===== src/rtl/cyclic_prefix_inserter_pkg.sv =====
// Shared OFDM symbol geometry, CP FSM states and the packed-symbol builder.
// The RX CP-removal side and scoreboards reuse cp_pack so both ends agree bit-for-bit.
package ofdm_pkg;

  localparam int N       = 8;
  localparam int W       = 16;
  localparam int CP_LEN  = 3;
  localparam int FRAME_W = 2 * N * W;
  localparam int NWORDS  = 2 * N + CP_LEN;
  localparam int SYM_W   = NWORDS * W;
  localparam int K_W     = $clog2(NWORDS);

  typedef enum logic [1:0] {
    IDLE,
    SEND_CP,
    SEND_BODY
  } cp_state_t;

  // Prefix is the lowest CP_LEN words of the frame, placed above the frame.
  function automatic logic [SYM_W-1:0] cp_pack(input logic [FRAME_W-1:0] frame);
    return {frame[CP_LEN*W-1:0], frame};
  endfunction

endpackage


===== src/rtl/cyclic_prefix_inserter_if.sv =====
// Symbol-in / packed-symbol-out / serial-word-out bundle of the CP inserter.
// slave is the inserter's view, master is the IFFT source plus downstream sink.
interface cyclic_prefix_inserter_if;
  import ofdm_pkg::*;

  logic [N*W-1:0]   I_IFFT;
  logic [N*W-1:0]   Q_IFFT;
  logic             in_valid;
  logic             in_ready;
  logic [SYM_W-1:0] symbol_out;
  logic             sym_valid;
  logic [W-1:0]     out_word;
  logic             out_valid;
  logic             out_ready;
  logic             out_last;

  modport slave (
    input  I_IFFT, Q_IFFT, in_valid, out_ready,
    output in_ready, symbol_out, sym_valid, out_word, out_valid, out_last
  );

  modport master (
    output I_IFFT, Q_IFFT, in_valid, out_ready,
    input  in_ready, symbol_out, sym_valid, out_word, out_valid, out_last
  );

endinterface


===== src/rtl/cyclic_prefix_inserter_serializer.sv =====
// Walks the packed symbol MSB word first; k advances only on a handshake, so the
// word and last flag hold while downstream stalls.
module cp_word_serializer
  import ofdm_pkg::*;
(
  input  logic             clk,
  input  logic             rst,
  input  logic             active_i,
  input  logic [SYM_W-1:0] symbol_i,
  input  logic             ready_i,
  output logic [W-1:0]     word_o,
  output logic             valid_o,
  output logic             last_o,
  output logic             cp_done_o,
  output logic             last_hs_o
);

  logic [K_W-1:0] k_q;
  logic [K_W-1:0] k_d;
  logic           hs;

  assign valid_o   = active_i;
  assign hs        = active_i && ready_i;
  assign last_o    = active_i && (k_q == K_W'(NWORDS - 1));
  assign cp_done_o = hs && (k_q == K_W'(CP_LEN - 1));
  assign last_hs_o = hs && last_o;

  always_ff @(posedge clk) begin
    if (rst) begin
      k_q <= '0;
    end else begin
      k_q <= k_d;
    end
  end

  always_comb begin
    k_d = k_q;
    if (hs) begin
      k_d = last_o ? '0 : k_q + 1'b1;
    end
  end

  // Word mux; idle output is forced to zero so a dropped symbol leaves no residue.
  always_comb begin
    word_o = '0;
    if (active_i) begin
      for (int j = 0; j < NWORDS; j++) begin
        if (k_q == K_W'(j)) begin
          word_o = symbol_i[SYM_W-1-j*W -: W];
        end
      end
    end
  end

endmodule


===== src/rtl/cyclic_prefix_inserter.sv =====
// Captures one IFFT symbol, prepends the cyclic prefix and emits it packed and as a word stream.
// First word one cycle after capture; a new symbol is taken in the same cycle as the previous last word.
module cyclic_prefix_inserter
  import ofdm_pkg::*;
(
  input  logic                     clk,
  input  logic                     rst,
  cyclic_prefix_inserter_if.slave  cp_if
);

  cp_state_t        state_q;
  cp_state_t        state_d;
  logic [SYM_W-1:0] sym_q;
  logic             sym_vld_q;
  logic             active;
  logic             in_ready;
  logic             capture;
  logic             cp_done;
  logic             last_hs;
  logic [W-1:0]     word;
  logic             word_vld;
  logic             word_last;

  assign capture = cp_if.in_valid && in_ready;

  always_ff @(posedge clk) begin
    if (rst) begin
      state_q <= IDLE;
    end else begin
      state_q <= state_d;
    end
  end

  always_comb begin
    state_d = state_q;
    unique case (state_q)
      IDLE:      if (capture) state_d = SEND_CP;
      SEND_CP:   if (cp_done) state_d = SEND_BODY;
      SEND_BODY: if (last_hs) state_d = capture ? SEND_CP : IDLE;
      default:   state_d = IDLE;
    endcase
  end

  // in_ready reaches back through last_hs to out_ready so symbols chain without a bubble.
  always_comb begin
    active   = (state_q != IDLE);
    in_ready = (state_q == IDLE) || last_hs;
  end

  always_ff @(posedge clk) begin
    if (rst) begin
      sym_q     <= '0;
      sym_vld_q <= 1'b0;
    end else begin
      sym_vld_q <= capture;
      if (capture) begin
        sym_q <= cp_pack({cp_if.I_IFFT, cp_if.Q_IFFT});
      end
    end
  end

  cp_word_serializer u_ser (
    .clk       (clk),
    .rst       (rst),
    .active_i  (active),
    .symbol_i  (sym_q),
    .ready_i   (cp_if.out_ready),
    .word_o    (word),
    .valid_o   (word_vld),
    .last_o    (word_last),
    .cp_done_o (cp_done),
    .last_hs_o (last_hs)
  );

  assign cp_if.in_ready   = in_ready;
  assign cp_if.symbol_out = sym_q;
  assign cp_if.sym_valid  = sym_vld_q;
  assign cp_if.out_word   = word;
  assign cp_if.out_valid  = word_vld;
  assign cp_if.out_last   = word_last;

endmodule

===== src/flat_wrapper.sv =====
// flat-port wrapper written by rule: the top's interface ports become plain ports
module cyclic_prefix_inserter_flat import ofdm_pkg::*;
  (clk, rst, cp_if_I_IFFT, cp_if_Q_IFFT, cp_if_in_valid, cp_if_out_ready, cp_if_in_ready, cp_if_symbol_out, cp_if_sym_valid, cp_if_out_word, cp_if_out_valid, cp_if_out_last);
  cyclic_prefix_inserter_if cp_if_i ();
  input  logic clk;
  input  logic rst;
  input wire logic [$bits(cp_if_i.I_IFFT)-1:0] cp_if_I_IFFT;
  input wire logic [$bits(cp_if_i.Q_IFFT)-1:0] cp_if_Q_IFFT;
  input wire logic [$bits(cp_if_i.in_valid)-1:0] cp_if_in_valid;
  input wire logic [$bits(cp_if_i.out_ready)-1:0] cp_if_out_ready;
  output wire logic [$bits(cp_if_i.in_ready)-1:0] cp_if_in_ready;
  output wire logic [$bits(cp_if_i.symbol_out)-1:0] cp_if_symbol_out;
  output wire logic [$bits(cp_if_i.sym_valid)-1:0] cp_if_sym_valid;
  output wire logic [$bits(cp_if_i.out_word)-1:0] cp_if_out_word;
  output wire logic [$bits(cp_if_i.out_valid)-1:0] cp_if_out_valid;
  output wire logic [$bits(cp_if_i.out_last)-1:0] cp_if_out_last;
  assign cp_if_i.I_IFFT = cp_if_I_IFFT;
  assign cp_if_i.Q_IFFT = cp_if_Q_IFFT;
  assign cp_if_i.in_valid = cp_if_in_valid;
  assign cp_if_i.out_ready = cp_if_out_ready;
  assign cp_if_in_ready = cp_if_i.in_ready;
  assign cp_if_symbol_out = cp_if_i.symbol_out;
  assign cp_if_sym_valid = cp_if_i.sym_valid;
  assign cp_if_out_word = cp_if_i.out_word;
  assign cp_if_out_valid = cp_if_i.out_valid;
  assign cp_if_out_last = cp_if_i.out_last;
  cyclic_prefix_inserter u_core (.clk(clk), .rst(rst), .cp_if(cp_if_i));
endmodule

===== config.mk =====
export PLATFORM = asap7
export DESIGN_NAME = cyclic_prefix_inserter_flat
export DESIGN_NICKNAME = d
export VERILOG_FILES = /design/src/rtl/cyclic_prefix_inserter_pkg.sv /design/src/rtl/cyclic_prefix_inserter_if.sv /design/src/rtl/cyclic_prefix_inserter_serializer.sv /design/src/rtl/cyclic_prefix_inserter.sv /design/src/flat_wrapper.sv
export SDC_FILE = /design/constraint.sdc
export NUM_CORES = 1
export LEC_CHECK = 0
export BUFFER_PORTS_ARGS = -buffer_cell BUFx2_ASAP7_75t_R
export CORE_ASPECT_RATIO = 1.2
export CORE_MARGIN = 1
export CORE_UTILIZATION = 52
export CORNER = TC
export CTS_CLUSTER_SIZE = 12
export DETAILED_ROUTE_END_ITERATION = 8
export GPL_TIMING_DRIVEN = 1
export PLACE_DENSITY = 0.81
export SYNTH_ARGS = -nofsm -noshare
export SYNTH_HDL_FRONTEND = slang
export SYNTH_SLANG_ARGS = --single-unit

===== constraint.sdc =====
# times in ps, capacitances in fF
create_clock -name clk -period 410 [get_ports clk]
set_input_delay 41 -clock clk [delete_from_list [all_inputs] [get_ports clk]]
set_output_delay 41 -clock clk [all_outputs]
set_load 2 [all_outputs]

==> results.cfg, run 1 <==
[job]
max_capacitance_violation_count = 0

[final_layout]
finalNetCount = 2927
mostFrequentLayoutCell = BUFx2_ASAP7_75t_R
antenna_cells = 0
final_cell_count_no_fill = 2823
fillCellCount = 1438
post_route_cells_drive_above_1_share_pct = 63.8
flow.area_growth_from_synthesis_pct = 45.1
most-common-layout-cells = 1075 x BUFx2_ASAP7_75t_R, 309 x OA211x2_ASAP7_75t_R, 280 x AO21x1_ASAP7_75t_R

[place]
post-dp-hpwl_mm = 5.89
port_buffers = 583
gp_routability_congestion = 0.665
dp_cells = 2219
dp_slack_ps = 1.57

[hold_path]
min-delay-start = cp_if_Q_IFFT[123]
hold_path.class = in2reg
worstHoldPathCells = 3
holdPathEnd = u_core.cp_if.symbol_out[123]

[detailed_routing]
ant_nets = 0
dr_wl_m3_mm = 4.03
detailroute.wirelength.m4_mm = 1.57
route.vias.total = 22798
remaining_drc_errors = 0
avgViaCountPerCell = 8.08
drt_iter0_markers = 777
total_routed_wire_length_on_the_m2_layer_mm = 2.49
avgRoutedWirePerCell_microns = 3.11
wirelength_mm = 8.77
detailedRoute.firstPassIterationCount = 4

[timing]
maximum_clock_frequency_ghz = 2.11
final.period_utilization_pct = 115
clock-skew-final_ps = 11.5
transition_time_of_the_tightest_slew_check_pin_ps = 384
maxSlewHeadroom_pct = -20.2
final_max_slew_viol_count = 63
final_hold_viols = 0
fin_ws_ps = -62.9
setup-violations-final = 33
grt_setup_unrepaired = yes
finalSetupTns_ps = -1000
layout_min_cycle_time_ps = 473

[worst_setup_path]
criticalPathCategory = reg2out
crit_top_cell = BUFx6f_ASAP7_75t_R
crit_path_top_delay_cell = DFFHQNx2_ASAP7_75t_R
crit_path_end_kind = output port
worst-path-max-fanout = 6
regToRegSetupSlack_ps = -6
rr_startpoint = u_core.u_ser.k_q[2]
setup.worst_path.start_class = flip-flop
worstRegToRegCells = 8
crit_path_cell_trace = INVx2 > BUFx6f > OR5x1 > BUFx3 > BUFx6f > OA221x2 > OAI21x1 > AO211x2 > OA211x2 > BUFx6f
timing.critical_path.from = u_core.u_ser.k_q[4]
critical-path-top-delay-family = buffers and inverters
critical_path_arrival_ps = 432
critical_path.n_buffers_inverters = 5
rr_endpoint = u_core.cp_if.symbol_out[183]
worst_path_largest_cell_delay_ps = 73
worst-endpoint-required_ps = 369

[global_route]
grt_pass1_wl_mm = 12.1
vias_in_the_first_global_route = 20226
gr-total-overflow = 0
grt_max_degree = 147
grt_util_all_layers_pct = 20.6

[clock_tree]
cts-htree-levels = 1
cts_tree = built
clock_sinks = 264
cts_made_buffers = 25
clk_transition_reported_paths_ps = 13
ctsLongestPathBuffers = 3
cts_root_buf = BUFx8_ASAP7_75t_R
clk_latency_ps = 94

[synth]
synth_cells = 1636
synthDistinctLibCells = 38
post_synth_design_cell_area_sq_um = 203
synth-seq-cells = 264
ys_warn_count = 1
syn_avg_cell_area_sq_um = 0.124
synth.net_count = 1896
synth_sequential_area_ratio_pct = 37.9

[outcome]
failed_checks = max-slew violations, negative setup slack
outcome = finished, violations left

[floorplan]
die_height_microns = 23.6
design.core.area_sq_um = 384
floorplan.rows = 79
floorplan.die_area_sq_um = 474
initial_utilization_pct = 52.9
io-pin-count = 584
die_width_microns = 20.0

[power_and_ir_drop]
power.leakage_nw = 294
totalPowerFinal_mw = 2.18
power_dens_cells_nw_per_um2 = 7400
irDropWorstVdd_uv = 4780
## what timing repair did
item,in CTS,in global routing
pin swaps,16,40
hold buffers,460,50
resized for setup,70,36
setup endpoints to repair,17,18
gates cloned,11,7
endpoints found under the hold margin,257,27
setup buffers,36,18
## registers in the layout, summed over array words and instances (netlist names)
register,count
u_core.cp_if.symbol_out,256
u_core.cp_if.sym_valid,1
u_core.state_q,2
u_core.u_ser.k_q,5
## tightest hold or removal path, cell delays in order
cell and delay, ps:
BUFx2_ASAP7_75t_R 15, BUFx2_ASAP7_75t_R 18, OA211x2_ASAP7_75t_R 30
## worst max path at each step
stage,cells past startpoint,to,slack (ps)
2_1_floorplan,8,cp_if_out_word[11],61
3_3_place_gp,8,cp_if_out_word[12],7
3_5_place_dp,8,cp_if_out_word[12],2
4_1_cts,9,cp_if_out_word[12],-59
5_1_grt,9,cp_if_out_word[12],-72
6_report,10,cp_if_out_word[2],-63
## power breakdown
group	switching (mW)	leakage, nW	internal (mW)
logic	0.275	222	0.316
registers	0.0667	59.9	0.848
clock network	0.284	12.0	0.390
total	0.627	294	1.55
## kinds of logic after synthesis
logic type | after synthesis | synth area share (%)
AO/OA/AOI/OAI | 752 | 41.6
AND/OR/NAND/NOR | 132 | 6.36
buffers and inverters | 485 | 13.9
XOR/XNOR | 3 | 0.237
flip-flops | 264 | 37.9
## area by class of cell
| type | instances | area, sq um | share of cell area (%) |
|---|---|---|---|
| Multi-Input combinational cell | 894 | 99.3 | 33.7 |
| Timing Repair Buffer | 1212 | 94.1 | 31.9 |
| Sequential cell | 264 | 77.0 | 26.1 |
| Inverter | 270 | 12.0 | 4.07 |
| Clock buffer | 25 | 7.58 | 2.57 |
| Tap cell | 158 | 4.61 | 1.56 |
## layer usage
metal  vias up  share of wire [%]  global-route usage [%]
M1        7861                  -                       -
M2       11387                 28                    41.7
M3        2961                 46                    40.1
M4         572                 18                    9.77
M5          11                7.6                    10.0
M6           6              0.023                  0.0130
M7           -               0.16                  0.0829
## Yosys cell counts, drive strengths merged
| master | number | area share, % |
|---|---|---|
| NAND3 | 2 | 0.16 |
| OR3 | 17 | 0.74 |
| OA21 | 30 | 1.5 |
| AND2 | 7 | 0.30 |
| OA211 | 309 | 18 |
| BUF | 215 | 8.0 |
| OR4 | 35 | 1.8 |
| OA221 | 5 | 0.57 |
| OA22 | 46 | 3.3 |
| NAND2 | 6 | 0.26 |
| NOR2 | 11 | 0.47 |
| NOR3 | 1 | 0.079 |
| OAI22 | 31 | 2.2 |
| AOI211 | 7 | 0.60 |
| OAI21 | 9 | 0.52 |
| AO221 | 8 | 0.57 |
| DFFHQN | 264 | 38 |
| AO31 | 7 | 0.80 |
| OR5 | 6 | 0.34 |
| AO22 | 1 | 0.065 |
| AND4 | 6 | 0.30 |
| AND5 | 9 | 0.52 |
| AOI21 | 2 | 0.11 |
| AO32 | 2 | 0.11 |
| AO21 | 283 | 12 |
| AND3 | 12 | 0.52 |
| AO211 | 5 | 0.57 |
| XNOR2 | 3 | 0.24 |
| OR2 | 20 | 0.90 |
| AOI221 | 7 | 0.70 |
| INV | 270 | 5.9 |
## metrics by stage
| step | utilization, % | hold slack [ps] | cell area [sq um] |
|---|---|---|---|
| CTS | 75.0 | -18.9 | 288 |
| floorplan | - | 48.1 | 203 |
| detailed placement | 62.6 | 73.0 | 240 |
| global placement | 62.6 | 72.0 | 240 |
| global route | 76.8 | 0.771 | 295 |
| finish | 76.8 | 3.47 | 295 |
(Power assumes the default switching activity.)
==> run 2: changes to the inputs <==
Settings changed: BUFFER_PORTS_ARGS -buffer_cell BUFx2_ASAP7_75t_R to unset, CORE_UTILIZATION 52 to 60, DONT_BUFFER_PORTS set to 1, PLACE_DENSITY 0.81 to 0.87.
==> results.cfg, run 2 (synthesis results as in run 1) <==
[detailed_routing]
detailroute.wirelength.m4_mm = 1.76
total_routed_wire_length_on_the_m2_layer_mm = 2.22
drt_iter0_markers = 839
remaining_drc_errors = 0
dr_wl_m3_mm = 4.07
ant_nets = 0
route.vias.total = 21960
wirelength_mm = 8.81
detailedRoute.firstPassIterationCount = 5
avgViaCountPerCell = 8.99
avgRoutedWirePerCell_microns = 3.60

[worst_setup_path]
critical_path.n_buffers_inverters = 3
critical-path-top-delay-family = compound AO/OA/AOI/OAI gates
crit_path_top_delay_cell = DFFHQNx2_ASAP7_75t_R
regToRegSetupSlack_ps = -31
setup.worst_path.start_class = flip-flop
worst-path-max-fanout = 7
worst_path_largest_cell_delay_ps = 63
worst-endpoint-required_ps = 369
worstRegToRegCells = 8
critical_path_arrival_ps = 437
crit_top_cell = BUFx6f_ASAP7_75t_R
crit_path_cell_trace = BUFx6f > BUFx6f > NAND2x2 > BUFx6f > OR4x1 > OA211x2 > OA211x2 > AO221x1 > AOI221x1
rr_endpoint = u_core.cp_if.symbol_out[274]
criticalPathCategory = reg2out
rr_startpoint = u_core.u_ser.k_q[1]
crit_path_end_kind = output port

[place]
gp_routability_congestion = 0.687
dp_slack_ps = 21.9
port_buffers = 0
post_dp_cell_area_sq_um = 196
dp_cells = 1607
post-dp-hpwl_mm = 5.41

[timing]
finalSetupTns_ps = -2350
clock-skew-final_ps = 11.3
grt_setup_unrepaired = yes
maxSlewHeadroom_pct = 9.52
final_hold_viols = 140
final.period_utilization_pct = 117
maximum_clock_frequency_ghz = 2.09
holdWs_ps = -34.2
final_max_slew_viol_count = 0
transition_time_of_the_tightest_slew_check_pin_ps = 290
setup-violations-final = 99
layout_min_cycle_time_ps = 478
fin_ws_ps = -67.9

[global_route]
grt_util_all_layers_pct = 21.2
grt_pass1_wl_mm = 10.6
gr-total-overflow = 0
grt_max_degree = 260
vias_in_the_first_global_route = 16612

[final_layout]
largest_register_ffs = 256
flow.area_growth_from_synthesis_pct = 30.0
finalNetCount = 2542
fillCellCount = 1176
finish.instance_area_sq_um = 264
mostFrequentLayoutCell = BUFx2_ASAP7_75t_R
antenna_cells = 0
most-common-layout-cells = 755 x BUFx2_ASAP7_75t_R, 309 x OA211x2_ASAP7_75t_R, 279 x AO21x1_ASAP7_75t_R
post_route_cells_drive_above_1_share_pct = 58.1
final_cell_count_no_fill = 2444

[hold_path]
min-delay-start = cp_if_Q_IFFT[28]
hold_path.class = in2reg
worstHoldPathCells = 2
holdPathEnd = u_core.cp_if.symbol_out[284]

[floorplan]
io-pin-count = 584
initial_utilization_pct = 60.7
die_height_microns = 22.2
floorplan.die_area_sq_um = 416
floorplan.rows = 74
design.core.area_sq_um = 334
die_width_microns = 18.8

[clock_tree]
clock_sinks = 264
ctsLongestPathBuffers = 3
cts_made_buffers = 30
cts-htree-levels = 1
clk_transition_reported_paths_ps = 17
cts_root_buf = BUFx4_ASAP7_75t_R
clk_latency_ps = 110
cts_tree = built

[job]
max_capacitance_violation_count = 0

[power_and_ir_drop]
irDropWorstVdd_uv = 3410
power_dens_cells_nw_per_um2 = 7800
power.leakage_nw = 254

[outcome]
outcome = finished, violations left
failed_checks = negative hold slack, negative setup slack
run 2: final cells by class:
class	instances	area, sq um	area share, %
Multi-Input combinational cell	894	99.4	37.6
Timing Repair Buffer	822	63.8	24.2
Clock inverter	1	0.0729	0.0276
Clock buffer	45	7.46	2.83
Tap cell	148	4.32	1.63
Inverter	270	12.0	4.54
Sequential cell	264	77.0	29.2
run 2: worst max-delay path by stage:
stage                             start                  to  slack [ps]  cells past startpoint
detailed placement  u_core.u_ser.k_q[1]   cp_if_out_word[7]          22                      6
global placement    u_core.u_ser.k_q[1]   cp_if_out_word[6]          27                      6
global route        u_core.u_ser.k_q[1]   cp_if_out_word[6]         -71                      9
CTS                 u_core.u_ser.k_q[1]   cp_if_out_word[7]         -53                      7
floorplan           u_core.u_ser.k_q[0]  cp_if_out_word[11]          61                      8
finish              u_core.u_ser.k_q[1]   cp_if_out_word[4]         -68                      9
run 2: metal layers:
layer / part of all wire [%] / up-vias / track usage [%]
M1: - / 7106 / -
M2: 25 / 10663 / 42.1
M3: 46 / 3398 / 41.0
M4: 20 / 761 / 12.1
M5: 8.2 / 28 / 9.25
M6: 0.41 / 4 / 0.582
M7: 0 / - / 0
run 2: per-stage QoR:
step | hold slack, ps | total power, mW | utilization, %
after floorplan | 48.1 | 1.23 | -
final | -34.2 | 2.06 | 79.0
after detailed placement | 50.3 | 1.27 | 58.5
after CTS | -52.2 | 1.93 | 69.6
after global placement | 49.7 | 1.27 | 58.5
after global routing | -39.0 | 2.08 | 79.0
run 2: repair_timing:
action,in CTS,in global routing
hold buffers,339,409
hold endpoints to repair,263,263
setup buffers,23,6
resized for setup,58,5
gates cloned,11,3
pin swaps,54,21
setup endpoints to repair,17,55
run 2: power by group:
part / switching (mW) / leakage (nW) / total (mW) / internal, mW
Clock: 0.280 / 10.3 / 0.629 / 0.349
Combinational: 0.255 / 184 / 0.521 / 0.265
Sequential: 0.0684 / 59.9 / 0.910 / 0.842
Total: 0.604 / 254 / 2.06 / 1.46
==> run 3: changes to the inputs <==
Settings changed: TNS_END_PERCENT set to 30.
==> results.cfg, run 3 (synthesis results as in run 1) <==
[outcome]
outcome = finished, violations left
failed_checks = negative hold slack, max-slew violations, negative setup slack

[clock_tree]
cts_root_buf = BUFx4_ASAP7_75t_R
cts-htree-levels = 1
clk_transition_reported_paths_ps = 17
clk_latency_ps = 111
cts_made_buffers = 30
clock_sinks = 264
cts_tree = built
ctsLongestPathBuffers = 3

[global_route]
vias_in_the_first_global_route = 16620
grt_util_all_layers_pct = 21.2
gr-total-overflow = 0
grt_pass1_wl_mm = 10.6
grt_max_degree = 260

[final_layout]
finish.instance_area_sq_um = 263
post_route_cells_drive_above_1_share_pct = 58.0
flow.area_growth_from_synthesis_pct = 29.5
most-common-layout-cells = 753 x BUFx2_ASAP7_75t_R, 309 x OA211x2_ASAP7_75t_R, 280 x AO21x1_ASAP7_75t_R
finalNetCount = 2537
largest_register_ffs = 256
antenna_cells = 0
mostFrequentLayoutCell = BUFx2_ASAP7_75t_R

[timing]
final_max_slew_viol_count = 69
final.period_utilization_pct = 116
layout_min_cycle_time_ps = 476
transition_time_of_the_tightest_slew_check_pin_ps = 370
grt_setup_unrepaired = yes
maxSlewHeadroom_pct = -15.6
clock-skew-final_ps = 12.6
setup-violations-final = 43
fin_ws_ps = -66.3
maximum_clock_frequency_ghz = 2.10
holdWs_ps = -33.5
final_hold_viols = 117

[worst_setup_path]
crit_cells = 9
worst_path_largest_cell_delay_ps = 66
critical_path_arrival_ps = 435
worstRegToRegCells = 8
crit_path_end_kind = output port
critical-path-top-delay-family = compound AO/OA/AOI/OAI gates
setup.worst_path.start_class = flip-flop
worst-path-max-fanout = 14
crit_top_cell = BUFx6f_ASAP7_75t_R
criticalPathCategory = reg2out
crit_path_top_delay_cell = DFFHQNx2_ASAP7_75t_R
worst-endpoint-required_ps = 369
critical_path.n_buffers_inverters = 3
crit_path_cell_trace = BUFx6f > BUFx6f > NAND2x2 > BUFx3 > OA21x2 > OAI22x1 > OR3x1 > AO211x2 > OA211x2
timing.critical_path.from = u_core.u_ser.k_q[1]
rr_startpoint = u_core.u_ser.k_q[1]

[floorplan]
initial_utilization_pct = 60.7
floorplan.rows = 74
design.core.area_sq_um = 334
floorplan.die_area_sq_um = 416
die_width_microns = 18.8
io-pin-count = 584
die_height_microns = 22.2

[hold_path]
min-delay-start = cp_if_I_IFFT[13]
worstHoldPathCells = 2
hold_path.class = in2reg

[detailed_routing]
avgRoutedWirePerCell_microns = 3.60
ant_nets = 0
wirelength_mm = 8.77
route.vias.total = 22056
avgViaCountPerCell = 9.04
remaining_drc_errors = 0
drt_iter0_markers = 805
detailedRoute.firstPassIterationCount = 5

[power_and_ir_drop]
totalPowerFinal_mw = 2.05
power.leakage_nw = 251
share_clk_of_total_power_pct = 30.6
comb_power_share_pct = 25.0
irDropWorstVdd_uv = 3370
power.switching_fraction_pct = 29.3
switching_power_mw = 0.600
int_pwr_mw = 1.45
power_dens_cells_nw_per_um2 = 7800
seq_power_share_pct = 44.4

[place]
post-dp-hpwl_mm = 5.41
dp_slack_ps = 21.9
gp_routability_congestion = 0.687
port_buffers = 0
post_dp_cell_area_sq_um = 196

[job]
max_capacitance_violation_count = 0
==> run 3: cell types whose count changed in the layout (fill, tap and decap cells not counted), sizes merged <==
cell and delta:
BUF -5
==> run 3: final timing paths <==
kind | end | slack (ps)
max | cp_if_out_word[15] | -66
min | u_core.cp_if.symbol_out[141] | -33
max reg2reg | u_core.cp_if.symbol_out[126] | -11
min reg2reg | u_core.u_ser.k_q[3] | 86
==> run 3: final cells by class <==
cell class,count,area (sq um)
Multi-Input combinational cell,894,99.3
Sequential cell,264,77.0
Fill cell,1189,71.5
Timing Repair Buffer,817,62.8
Inverter,270,12.0
Clock buffer,45,7.46
Tap cell,148,4.32
Clock inverter,1,0.0729
==> run 3: worst reg2reg max path: stages (launching register included) <==
cell and delay [ps]:
DFFHQNx2_ASAP7_75t_R 66, BUFx6f_ASAP7_75t_R 27, INVx2_ASAP7_75t_R 20, AND5x1_ASAP7_75t_R 48
AO21x2_ASAP7_75t_R 32, NAND2x2_ASAP7_75t_R 19, BUFx24_ASAP7_75t_R 39, OA211x2_ASAP7_75t_R 135
BUFx2_ASAP7_75t_R 21
==> run 3: layer usage <==
layer / wire length, microns / GRT usage, %
M5: 700 / 9.12
M6: 27 / 0.566
M3: 4060 / 41.1
M7: 9 / 0
M4: 1780 / 12.0
M2: 2200 / 42.2
==> run 3: power groups by stage <==
stage / Combinational (mW) / Sequential [mW] / Clock [mW]
finish: 0.513 / 0.910 / 0.628
global route: 0.520 / 0.909 / 0.642
CTS: 0.413 / 0.906 / 0.613
detailed placement: 0.339 / 0.929 / 0
floorplan: 0.332 / 0.900 / 0
global placement: 0.335 / 0.931 / 0
==> run 3: metrics by stage <==
stage	std cells	TNS, ps	util, %
detailed placement	1607	0	58.5
global route	2439	-1111	78.6
CTS	2026	-800	69.5
finish	2439	-1132	78.6
floorplan	1636	0	-
global placement	1607	0	58.5
==> run 3: repair_timing <==
action / 4_1_cts / 5_1_grt
pin swaps: 47 / 25
setup buffers: 23 / 4
setup endpoints to repair: 17 / 55
gates resized for setup: 55 / 5
hold buffers: 339 / 407
endpoints found under the hold margin: 263 / 263
cloned: 11 / 2
